$ cat src/rtl/mem_access_ctrl_pkg.sv
// mem_ctrl_pkg: size encodings, controller states and lane helpers for mem_access_ctrl
package mem_ctrl_pkg;
  localparam logic [1:0] SIZE_BYTE = 2'b00;
  localparam logic [1:0] SIZE_HALF = 2'b01;
  localparam logic [1:0] SIZE_WORD = 2'b10;
  localparam logic [31:0] LANE_BYTE = 32'h0000_00ff;
  localparam logic [31:0] LANE_HALF = 32'h0000_ffff;
  localparam logic [31:0] LANE_WORD = 32'hffff_ffff;
  typedef enum logic [1:0] {IDLE, ACCESS, MERGE_WR, RESP} state_t;
  function automatic logic [1:0] norm_size(input logic [1:0] s);
    return s == 2'b11 ? SIZE_WORD : s;
  endfunction
  function automatic logic misaligned(input logic [1:0] s, input logic [1:0] off);
    return (s == SIZE_HALF && off[0]) || (s == SIZE_WORD && off != 2'b00);
  endfunction
  function automatic logic [1:0] align_off(input logic [1:0] s, input logic [1:0] off);
    return s == SIZE_BYTE ? off : s == SIZE_HALF ? {off[1], 1'b0} : 2'b00;
  endfunction
endpackage

$ cat src/rtl/mem_access_ctrl_if.sv
// mem_access_ctrl_if: pipeline request/response and data-memory bus of mem_access_ctrl
interface mem_access_ctrl_if #(parameter int ADDR_W = 11);
  logic req_valid, req_ready, req_we, req_unsigned;
  logic [1:0] req_size;
  logic [31:0] req_addr, req_wdata;
  logic resp_valid, resp_err;
  logic [31:0] resp_rdata;
  logic [ADDR_W-1:0] mem_address;
  logic [31:0] mem_in_data, mem_out_data;
  logic mem_write, mem_read;
  modport master (
    output req_valid, req_we, req_size, req_unsigned, req_addr, req_wdata, mem_out_data,
    input req_ready, resp_valid, resp_rdata, resp_err, mem_address, mem_in_data, mem_write, mem_read
  );
  modport slave (
    input req_valid, req_we, req_size, req_unsigned, req_addr, req_wdata, mem_out_data,
    output req_ready, resp_valid, resp_rdata, resp_err, mem_address, mem_in_data, mem_write, mem_read
  );
endinterface

$ cat src/rtl/mem_access_ctrl_lane_align.sv
// mem_lane_align: big-endian lane extract/extend for loads and lane merge for sub-word stores
module mem_lane_align import mem_ctrl_pkg::*; (
  input  logic [31:0] word,
  input  logic [1:0]  off,
  input  logic [1:0]  size,
  input  logic        uns,
  input  logic [31:0] wdata,
  output logic [31:0] ldata,
  output logic [31:0] mdata
);
  logic [4:0]  sh;
  logic [31:0] mask, lane;
  always_comb begin
    sh = size == SIZE_BYTE ? {~off, 3'b000} : size == SIZE_HALF ? {~off[1], 4'b0000} : 5'd0;
    mask = size == SIZE_BYTE ? LANE_BYTE : size == SIZE_HALF ? LANE_HALF : LANE_WORD;
    lane = (word >> sh) & mask;
    ldata = size == SIZE_BYTE ? {{24{~uns & lane[7]}}, lane[7:0]}
          : size == SIZE_HALF ? {{16{~uns & lane[15]}}, lane[15:0]} : word;
    mdata = (word & ~(mask << sh)) | ((wdata & mask) << sh);
  end
endmodule

$ cat src/rtl/mem_access_ctrl.sv
// mem_access_ctrl: MEM-stage load/store initiator with read-modify-write sub-word stores.
// Define MEM_MISALIGN_TRAP_EN to trap misaligned half/word accesses instead of aligning them.
module mem_access_ctrl import mem_ctrl_pkg::*; #(
  parameter int ADDR_W = 11,
  parameter int DATA_W = 32
) (
  input logic clock,
  input logic reset_n,
  mem_access_ctrl_if.slave bus
);
  state_t state;
  logic we_q, uns_q, a_trap, a_sw;
  logic [1:0] size_q, off_q, a_size, a_off;
  logic [DATA_W-1:0] wdata_q, ldata, mdata;
  always_comb begin
    a_size = norm_size(bus.req_size);
`ifdef MEM_MISALIGN_TRAP_EN
    a_off = bus.req_addr[1:0];
    a_trap = misaligned(a_size, a_off);
`else
    a_off = align_off(a_size, bus.req_addr[1:0]);
    a_trap = 1'b0;
`endif
    a_sw = bus.req_we && a_size == SIZE_WORD;
  end
  assign bus.req_ready = state == IDLE;
  assign bus.resp_valid = state == RESP;
  mem_lane_align u_align (
    .word(bus.mem_out_data), .off(off_q), .size(size_q), .uns(uns_q),
    .wdata(wdata_q), .ldata(ldata), .mdata(mdata)
  );
  // full-word stores write straight from IDLE; sub-word stores read first, then write the merge
  always_ff @(posedge clock or negedge reset_n)
    if (!reset_n) begin
      state <= IDLE;
      we_q <= 1'b0;
      uns_q <= 1'b0;
      size_q <= SIZE_BYTE;
      off_q <= 2'b00;
      wdata_q <= '0;
      bus.resp_err <= 1'b0;
      bus.resp_rdata <= '0;
      bus.mem_address <= '0;
      bus.mem_in_data <= '0;
      bus.mem_write <= 1'b0;
      bus.mem_read <= 1'b0;
    end else
      case (state)
        IDLE: if (bus.req_valid) begin
          we_q <= bus.req_we;
          uns_q <= bus.req_unsigned;
          size_q <= a_size;
          off_q <= a_off;
          wdata_q <= bus.req_wdata;
          bus.mem_address <= bus.req_addr[ADDR_W+1:2];
          bus.resp_err <= a_trap;
          if (a_trap) begin
            bus.resp_rdata <= '0;
            state <= RESP;
          end else begin
            bus.mem_write <= a_sw;
            bus.mem_read <= !a_sw;
            if (a_sw) bus.mem_in_data <= bus.req_wdata;
            state <= ACCESS;
          end
        end
        ACCESS: begin
          bus.mem_read <= 1'b0;
          if (we_q && size_q != SIZE_WORD) begin
            bus.mem_in_data <= mdata;
            bus.mem_write <= 1'b1;
            state <= MERGE_WR;
          end else begin
            bus.mem_write <= 1'b0;
            bus.resp_rdata <= we_q ? '0 : ldata;
            state <= RESP;
          end
        end
        MERGE_WR: begin
          bus.mem_write <= 1'b0;
          bus.resp_rdata <= '0;
          state <= RESP;
        end
        default: state <= IDLE;
      endcase
endmodule

$ cat src/flat_wrapper.sv
// flat-port wrapper written by rule: the top's interface ports become plain ports
module mem_access_ctrl_flat import mem_ctrl_pkg::*;
#(
  parameter int ADDR_W = 11,
  parameter int DATA_W = 32
)
  (clock, reset_n, bus_req_valid, bus_req_we, bus_req_size, bus_req_unsigned, bus_req_addr, bus_req_wdata, bus_mem_out_data, bus_req_ready, bus_resp_valid, bus_resp_rdata, bus_resp_err, bus_mem_address, bus_mem_in_data, bus_mem_write, bus_mem_read);
  mem_access_ctrl_if #(.ADDR_W(ADDR_W)) bus_i ();
  input logic clock;
  input logic reset_n;
  input wire logic [$bits(bus_i.req_valid)-1:0] bus_req_valid;
  input wire logic [$bits(bus_i.req_we)-1:0] bus_req_we;
  input wire logic [$bits(bus_i.req_size)-1:0] bus_req_size;
  input wire logic [$bits(bus_i.req_unsigned)-1:0] bus_req_unsigned;
  input wire logic [$bits(bus_i.req_addr)-1:0] bus_req_addr;
  input wire logic [$bits(bus_i.req_wdata)-1:0] bus_req_wdata;
  input wire logic [$bits(bus_i.mem_out_data)-1:0] bus_mem_out_data;
  output wire logic [$bits(bus_i.req_ready)-1:0] bus_req_ready;
  output wire logic [$bits(bus_i.resp_valid)-1:0] bus_resp_valid;
  output wire logic [$bits(bus_i.resp_rdata)-1:0] bus_resp_rdata;
  output wire logic [$bits(bus_i.resp_err)-1:0] bus_resp_err;
  output wire logic [$bits(bus_i.mem_address)-1:0] bus_mem_address;
  output wire logic [$bits(bus_i.mem_in_data)-1:0] bus_mem_in_data;
  output wire logic [$bits(bus_i.mem_write)-1:0] bus_mem_write;
  output wire logic [$bits(bus_i.mem_read)-1:0] bus_mem_read;
  assign bus_i.req_valid = bus_req_valid;
  assign bus_i.req_we = bus_req_we;
  assign bus_i.req_size = bus_req_size;
  assign bus_i.req_unsigned = bus_req_unsigned;
  assign bus_i.req_addr = bus_req_addr;
  assign bus_i.req_wdata = bus_req_wdata;
  assign bus_i.mem_out_data = bus_mem_out_data;
  assign bus_req_ready = bus_i.req_ready;
  assign bus_resp_valid = bus_i.resp_valid;
  assign bus_resp_rdata = bus_i.resp_rdata;
  assign bus_resp_err = bus_i.resp_err;
  assign bus_mem_address = bus_i.mem_address;
  assign bus_mem_in_data = bus_i.mem_in_data;
  assign bus_mem_write = bus_i.mem_write;
  assign bus_mem_read = bus_i.mem_read;
  mem_access_ctrl #(.ADDR_W(ADDR_W), .DATA_W(DATA_W)) u_core (.clock(clock), .reset_n(reset_n), .bus(bus_i));
endmodule
$ cat config.mk
export PLATFORM = asap7
export DESIGN_NAME = mem_access_ctrl_flat
export DESIGN_NICKNAME = d
export VERILOG_FILES = /design/src/rtl/mem_access_ctrl_pkg.sv /design/src/rtl/mem_access_ctrl_if.sv /design/src/rtl/mem_access_ctrl_lane_align.sv /design/src/rtl/mem_access_ctrl.sv /design/src/flat_wrapper.sv
export SDC_FILE = /design/constraint.sdc
export NUM_CORES = 1
export LEC_CHECK = 0
export BUFFER_PORTS_ARGS = -buffer_cell BUFx3_ASAP7_75t_R
export CAP_MARGIN = 20
export CORE_UTILIZATION = 35
export CORNER = TC
export CTS_BUF_LIST = BUFx4_ASAP7_75t_R BUFx8_ASAP7_75t_R BUFx16f_ASAP7_75t_R
export DETAILED_ROUTE_END_ITERATION = 8
export GPL_ROUTABILITY_DRIVEN = 1
export GPL_TIMING_DRIVEN = 0
export SLEW_MARGIN = 10
export SYNTH_ARGS = -nofsm -noshare
export SYNTH_HDL_FRONTEND = slang
export SYNTH_HIERARCHICAL = 1
export SYNTH_MINIMUM_KEEP_SIZE = 0
export SYNTH_SLANG_ARGS = --single-unit
$ cat constraint.sdc
# times in ps, capacitances in fF
create_clock -name clock -period 430 [get_ports clock]
set_clock_uncertainty 15 [all_clocks]
set_input_delay 86 -clock clock [delete_from_list [all_inputs] [get_ports clock]]
set_output_delay 86 -clock clock [all_outputs]
set_load 0.5 [all_outputs]
# == Word-level counts from Yosys, hierarchy flattened ==
# Cells that the tools add are included.
# word_totals
regBits,117
input_bits,103
# classes
n_eq_ne,12
shifts,3
n_mux,24
bitwise,10
reduce_logical,14
# op_table
operator,n
$mux 32,9
$pmux 32 s2,2
$and 32x32->32,2
$shl 32x5->32,2
$not 32->32,1
$or 32x32->32,1
$shr 32x5->16,1
$and 16x16->16,1
$mux 5,2
$eq 2x2->1 const B,4
$mux 2,4
$reduce_and 2->1,4
$eq 2x1->1 const B,3
$logic_not 2->1,3
$ne 2x2->1 const B,3
$pmux 2 s3,1
$mux 1,4
$ne 2x1->1 const B,2
$reduce_and 4->1,1
$reduce_bool 2->1,2
$pmux 1 s3,1
$reduce_bool 3->1,1
$and 1x1->1,2
$logic_and 1x1->1,2
other kinds (4),5

# == Longest topological paths before layout ==
# Gate-level depths: netlist of run 1.
# depth
ltp_word,11
mapped_depth,10
mapped_depth_nobuf,8

# == Hierarchy ==
# The synthesis of run 1 kept the hierarchy.
# modules_own_cells
module,instances,cells_per_inst,area_per_inst_um2
mem_access_ctrl,1,552,78.936
mem_lane_align,1,188,19.377

# == Worst setup path after synthesis of run 1 ==
# OpenSTA, ideal clock, no wires.
# synth_timing
kind,register to register
start,register u_core.size_q[1]
end,"register, netlist name u_core/bus.mem_in_data[12]"
setup_ps,18.8
t_arrival_ps,288.5
setup_slack_ps,107.7
path_stages_with_launch,11
path_cell_list,DFFASRHQNx1 INVx2 BUFx3 OR2x2 BUFx2 INVx1 AO21x1 AO22x1 AND3x1 AO21x1 OA21x2
# synth_via
elab_chain_len,9
# synth_rtl
item,line,source
start: declaration,mem_access_ctrl.sv:13,"logic [1:0] size_q, off_q, a_size, a_off;"
start signal: assignment,mem_access_ctrl.sv:52,size_q <= a_size;
$eq 2x1->1,"mem_access_ctrl_lane_align.sv:14, mem_access_ctrl_lane_align.sv:15",
$mux 32 / $mux 5 (equally long branches) (2 in a row),"mem_access_ctrl_lane_align.sv:15, mem_access_ctrl_lane_align.sv:14",
$shl 32x5->32,mem_access_ctrl_lane_align.sv:19,mdata = (word & ~(mask << sh)) | ((wdata & mask) << sh);
$not 32->32,mem_access_ctrl_lane_align.sv:19,
$and 32x32->32,mem_access_ctrl_lane_align.sv:19,
$or 32x32->32 *,mem_access_ctrl_lane_align.sv:19,
net u_core.mdata[12],mem_access_ctrl.sv:14,"logic [DATA_W-1:0] wdata_q, ldata, mdata;"
$mux 32 *,mem_access_ctrl.sv:69,if (we_q && size_q != SIZE_WORD) begin
$pmux 32 s2 *,mem_access_ctrl.sv:48,case (state)
# Mark *: on every way through the listed nets, which the timed path passes. The rest lies on a longest branch. The select of a mux whose other input is x is not followed.
# A chain may end at the register's enable or synchronous reset.

# == Worst setup path in the final report of run 1 ==
# layout_timing
start,register u_core.state[1]
end,output bus_resp_valid
# layout_via
elab_chain_len,1
# layout_rtl
item,line,source
start: declaration,mem_access_ctrl.sv:11,state_t state;
start signal: assignment,mem_access_ctrl.sv:35,state <= IDLE;
start signal: assignment,mem_access_ctrl.sv:59,state <= RESP;
start signal: assignment,mem_access_ctrl.sv:64,state <= ACCESS;
$eq 2x2->1,mem_access_ctrl.sv:27,assign bus.resp_valid = state == RESP;
end: declaration,flat_wrapper.sv:19,output wire logic [$bits(bus_i.resp_valid)-1:0] bus_resp_valid;
# Every way passes these cells.

==> metrics.csv, run 1 <==
stage;metric;value;unit
status;outcome;finished, final reports clean;
floorplanning;core;275;µm²
final_layout;num-fill-cells;1542;
detailed_routing;drt-initial-drc-count;254;
timing;fmax;2450;MHz
floorplanning;die_h;18.8;µm
min_path;hp-class;primary input to flip-flop;
final_layout;finalNetCount;1180;
final_layout;drive_above_1_share;38.0;%
timing;setup_viol;0;
clocking;clk_latency;106;ps
place;post-place-ws;72.3;ps
detailed_routing;detail_route.vias_per_cell;6.91;
run;cap_violations;0;
clocking;cts_setup_buffers;0;
timing;hold_violations;0;
detailed_routing;wl;2.81;mm
floorplanning;die_x;18.8;µm
place;port_buffers;162;
timing;setup_slack;21.6;ps
clocking;postCtsHoldBufs;23;
place;hpwlAfterDp;2.16;mm
setup_path;worstPathMaxFanout;10;
power_and_ir_drop;vdd_drop_max;0.00579;V
synthesis;ys_ff_latch;117;
detailed_routing;wl_per_cell;2.32;µm
setup_path;critPathRequiredTime;329;ps
timing;period_share;95.0;%
timing;fin_tns_setup;0;ps
power_and_ir_drop;power_leakage;99.1;nW
setup_path;crit_type;flip-flop to output port;
power_and_ir_drop;power_density;18300;nW/µm²
clocking;cts_max_path_buffers;2;
setup_path;end_kind;output port;
global_routing;grt_usage;9.61;%
place;gp_routability_congestion;0.592;
detailed_routing;vias;8372;
synthesis;ys_seq_area_share;45.1;%
clocking;cts_root_buf;BUFx4;
synthesis;ys_types;30;
clocking;post_cts_resize_count;0;
clocking;cts_tree;built;
final_layout;n_antenna_cell;0;
clocking;cts_made_buffers;17;
clocking;clk_pin_slew;13;ps
place;placed_cells;1142;
clocking;htreeDepth;4;
setup_path;cp.arrival;307;ps
timing;rsz0062_at_grt;no;
synthesis;synth_area_per_cell;0.133;µm²
floorplanning;num_rows;61;
timing;slew_headroom;67.1;%
synthesis;netlist_area;98.3;µm²
power_and_ir_drop;power;2.41;mW
global_routing;grt_overflow;0;
setup_path;start_kind;flip-flop;
floorplanning;start_util;35.8;%
floorplanning;die_area;352;µm²
timing;timing.hold.ws;2.03;ps
timing;drv_slew;0;
clocking;clock-sinks;117;
global_routing;grt_pass1_vias;7525;
final_layout;final_cells;1211;
final_layout;synthToLayoutAreaGrowth;33.6;%
detailed_routing;drc;0;
global_routing;grt_max_degree;51;
timing;worstMarginPinSlew;105;ps
floorplanning;ioPinCount;183;
synthesis;syn_inst;740;
detailed_routing;drt_pass1_iterations;4;
synthesis;synth_warnings;34;
global_routing;grt_pass1_wl;4.12;mm
timing;period_needed;408;ps
detailed_routing;ant_nets;0;
==> state kept, by name, indices dropped and copies added (netlist names) <==
| register | count |
|---|---|
| u_core/off_q | 2 |
| u_core/bus.mem_address | 11 |
| u_core/size_q | 2 |
| u_core/bus.resp_rdata | 32 |
| u_core/state | 2 |
| u_core/bus.mem_write | 1 |
| u_core/wdata_q | 32 |
| u_core/uns_q | 1 |
| u_core/we_q | 1 |
| u_core/bus.mem_read | 1 |
| u_core/bus.mem_in_data | 32 |
==> layout make-up <==
cell class | count | area [µm²] | area share, %
inverter | 123 | 5.41 | 4.12
timing repair buffer | 202 | 17.8 | 13.6
multi-input combinational | 438 | 43.2 | 32.9
tap | 122 | 3.56 | 2.71
clock buffer | 21 | 5.93 | 4.52
clock inverter | 10 | 0.656 | 0.499
buffer | 60 | 5.28 | 4.02
tie | 118 | 5.16 | 3.93
sequential | 117 | 44.4 | 33.8
==> final timing paths <==
| path | startpoint | to | slack, ps | cells after the start |
|---|---|---|---|---|
| min reg2reg | u_core/bus.mem_read | u_core/bus.mem_read | 43 | 1 |
| max in group asynchronous | reset_n | u_core/bus.resp_rdata[8] | 339 | 3 |
| min in group asynchronous | reset_n | u_core/bus.resp_rdata[1] | 9 | 3 |
| max reg2reg | u_core/size_q[1] | u_core/bus.mem_in_data[11] | 60 | 10 |
| min | bus_req_wdata[26] | u_core/wdata_q[26] | 2 | 3 |
| max | u_core/state[1] | bus_resp_valid | 22 | 4 |
==> per-layer routing <==
| layer | wire [µm] | GRT usage, % | share of wire (%) |
|---|---|---|---|
| M4 | 295 | 3.03 | 10 |
| M6 | 0 | 0 | 0 |
| M5 | 129 | 3.49 | 4.6 |
| M3 | 1300 | 18.4 | 46 |
| M7 | 0 | 0 | 0 |
| M2 | 1080 | 22.5 | 39 |
==> critical path, cell delays in order, from the launching register on <==
cell and delay (ps):
DFFASRHQNx1 72, BUFx2 43, BUFx2 42, NOR2x1 21, BUFx3 21
==> power breakdown <==
part / total [mW] / switching (mW) / internal, mW
registers: 0.577 / 0.0687 / 0.508
logic: 1.37 / 0.668 / 0.706
clock network: 0.458 / 0.158 / 0.300
total: 2.41 / 0.894 / 1.51
==> logic make-up (layout without fill, tap and decap cells) <==
logic type | Yosys count | after routing | share of synthesized area, %
and+or+nand+nor | 167 | 167 | 15.2
xor gates and xnor gates | 1 | 1 | 0.163
other | 2 | 118 | 0.0890
DFF | 117 | 117 | 45.1
AOI/OAI and AO/OA | 270 | 270 | 28.6
buffers and inverters | 183 | 416 | 10.9
==> layout by cell type, fill, tap and decap left out, types with 3 or more instances in the layout <==
cell type and n:
BUFx3 172, AO21x1 133, INVx1 121, DFFASRHQNx1 117, TIEHIx1 117, BUFx2 80
AND2x2 69, AND3x1 45, AO32x1 45, OA21x2 43, NAND2x1 37, AO221x1 23
AO22x1 20, BUFx16f 16, INVx2 8, NOR2x1 5, BUFx6f 5, BUFx8 4
INVx3 3, OAI21x1 3, OR3x1 3, OR2x2 3
==> cells in the mapped netlist, drive strengths merged <==
library cell  instances  area share, %
TIEHI                 1          0.044
AO221                23            3.4
OAI21                 3           0.36
DFFASRHQN           117             45
AND2                 69            6.1
OR3                   3           0.27
AND4                  1           0.10
AOI22                 1           0.15
NOR3                  1           0.16
AO211                 1           0.24
INV                 123            5.5
NOR2                  5           0.44
AND5                  1           0.30
OR4                   1           0.10
BUF                  60            5.4
OA21                 43            4.5
AND3                 45            4.0
OR2                   3           0.27
AO32                 45            5.3
OR5                   1           0.12
AO21                134             12
TIELO                 1          0.044
NAND2                37            3.3
XOR2                  1           0.16
AO22                 20            2.7
==> metrics by stage <==
step | cell area, µm² | utilization, %
2_1_floorplan | 103 | -
6_report | 131 | 47.8
3_3_place_gp | 121 | 44.1
5_1_grt | 131 | 47.8
3_5_place_dp | 122 | 44.4
4_1_cts | 130 | 47.4
(Power assumes the default switching activity.)
==> run 2, diff against run 1 <==
CTS_BUF_LIST = BUFx2_ASAP7_75t_R BUFx4_ASAP7_75t_R BUFx8_ASAP7_75t_R   (was BUFx4_ASAP7_75t_R BUFx8_ASAP7_75t_R BUFx16f_ASAP7_75t_R)
==> metrics.csv, run 2 (synthesis results as in run 1) <==
stage;metric;value;unit
clocking;cts_max_path_buffers;2;
min_path;hp-start;bus_req_size[0];
final_layout;n_antenna_cell;0;
detailed_routing;drt-initial-drc-count;251;
floorplanning;core;275;µm²
setup_path;crit_cells;4;
setup_path;start_kind;flip-flop;
timing;slew_headroom;66.3;%
setup_path;critPathTopFamily;buffers and inverters;
setup_path;max_stage_delay;73;ps
global_routing;grt_usage;9.50;%
detailed_routing;drt_pass1_iterations;5;
clocking;htreeDepth;4;
final_layout;mostFrequentLayoutCells;BUFx3 (172), AO21x1 (133), INVx1 (121), DFFASRHQNx1 (117), TIEHIx1 (117);
detailed_routing;wl;2.78;mm
setup_path;cp.arrival;280;ps
setup_path;crit_type;flip-flop to output port;
setup_path;rr_worst_depth;10;
timing;timing.hold.ws;12.0;ps
floorplanning;num_rows;61;
timing;period_needed;381;ps
detailed_routing;ant_nets;0;
timing;worstMarginPinSlew;108;ps
final_layout;synthToLayoutAreaGrowth;28.5;%
global_routing;grt_pass1_vias;7417;
timing;drv_slew;0;
floorplanning;ioPinCount;183;
power_and_ir_drop;p_sw_share;38.6;%
clocking;cts_root_buf;BUFx4;
clocking;clock-sinks;117;
global_routing;grt_overflow;0;
detailed_routing;wl_m2;1.05;mm
setup_path;end_kind;output port;
detailed_routing;wl_per_cell;2.37;µm
floorplanning;start_util;35.8;%
final_layout;finalNetCount;1143;
place;hpwlAfterDp;2.16;mm
detailed_routing;drc;0;
timing;period_share;88.6;%
detailed_routing;vias;8246;
power_and_ir_drop;p_comb_share;61.0;%
min_path;hp-class;primary input to flip-flop;
setup_path;endpoint;bus_resp_valid;
power_and_ir_drop;power_leakage;92.2;nW
global_routing;grt_pass1_wl;4.05;mm
setup_path;critPathMostFrequentCell;BUFx2;
clocking;clk_pin_slew;16;ps
run;cap_violations;0;
detailed_routing;wl_m3;1.26;mm
place;port_buffers;162;
power_and_ir_drop;p_seq_share;25.7;%
power_and_ir_drop;power_density;17700;nW/µm²
setup_path;crit_slowest_cell;DFFASRHQNx1;
timing;fin_tns_setup;0;ps
setup_path;r2r-end;u_core/bus.mem_in_data[12];
setup_path;rrSetupSlack;59;ps
power_and_ir_drop;vdd_drop_max;0.00530;V
setup_path;worstPathMaxFanout;10;
setup_path;r2r-start;u_core/size_q[1];
timing;setup_viol;0;
status;outcome;finished, final reports clean;
setup_path;crit_start;u_core/state[1];
final_layout;final_common_cell;BUFx3;
detailed_routing;detail_route.vias_per_cell;7.02;
clocking;cts_made_buffers;17;
timing;rsz0062_at_grt;no;
floorplanning;die_x;18.8;µm
power_and_ir_drop;clock_power_share;13.3;%
power_and_ir_drop;p_sw;0.864;mW
clocking;cts_tree;built;
final_layout;drive_above_1_share;35.8;%
clocking;clk_latency;80;ps
setup_path;critPathRequiredTime;329;ps
timing;fmax;2630;MHz
setup_path;crit_path_cell_trace;BUFx2 > BUFx2 > NOR2x1 > BUFx3;
detailed_routing;m4_length;327;µm
global_routing;grt_max_degree;51;
floorplanning;die_h;18.8;µm
final_layout;largest_registers;u_core/bus.mem_in_data (32), u_core/bus.resp_rdata (32), u_core/wdata_q (32);
setup_path;critical_path_buf_inv_count;3;
timing;hold_violations;0;
place;gp_routability_congestion;0.592;
floorplanning;die_area;352;µm²
power_and_ir_drop;p_int;1.38;mW
## run 2: how the worst min path moves through the flow
| stage | endpoint | cells after the start |
|---|---|---|
| detailed placement | u_core/bus.mem_read | 1 |
| global route | u_core/off_q[0] | 3 |
| floorplan | u_core/off_q[0] | 1 |
| global placement | u_core/bus.mem_read | 1 |
| finish | u_core/off_q[0] | 3 |
| CTS | u_core/bus.resp_rdata[0] | 1 |
## run 2: cell type report
class | instances | area (µm²)
well taps | 122 | 3.56
fillers | 1555 | 148
clock inverters | 10 | 0.656
repair buffers | 165 | 15.1
tie cells | 118 | 5.16
plain buffers | 60 | 5.28
inverters | 123 | 5.41
clock buffers | 21 | 3.60
multi-input cells | 438 | 43.2
flip-flops and latches | 117 | 44.4
## run 2: stage by stage
stage               utilization [%]  setup WS (ps)  total power [mW]  std cells  cell area (µm²)
floorplan                         -            108              1.61        856              103
global placement               44.1           72.0              1.93       1140              121
detailed placement             44.4           72.3              1.94       1142              122
CTS                            45.9           48.6              2.24       1173              126
global route                   46.0           37.9              2.32       1174              126
finish                         46.0           49.1              2.24       1174              126
## run 2: layer usage
layer | vias up | track usage (%)
M3 | 643 | 17.9
M6 | 0 | 0
M4 | 107 | 3.44
M2 | 4480 | 22.3
M7 | - | 0
M5 | 2 | 3.29
M1 | 3014 | -
## run 2: repair_timing
item                                   4_1_cts  5_1_grt
endpoints found under the hold margin        0       15
resized for setup                            0        0
hold buffers                                 0        1
setup buffers                                0        0
## run 2: power groups by stage
stage / Sequential [mW] / Combinational [mW] / Clock [mW]
floorplan: 0.574 / 1.04 / 0
global placement: 0.583 / 1.35 / 0
detailed placement: 0.584 / 1.36 / 0
CTS: 0.577 / 1.36 / 0.300
global route: 0.584 / 1.43 / 0.311
finish: 0.577 / 1.37 / 0.298
## run 2: worst reg2reg max path: cells and delay by family (launching register included)
family | cells | stage delay [ps]
compound gates | 4 | 112
buf+inv | 4 | 101
simple gates | 2 | 64
flops | 1 | 58
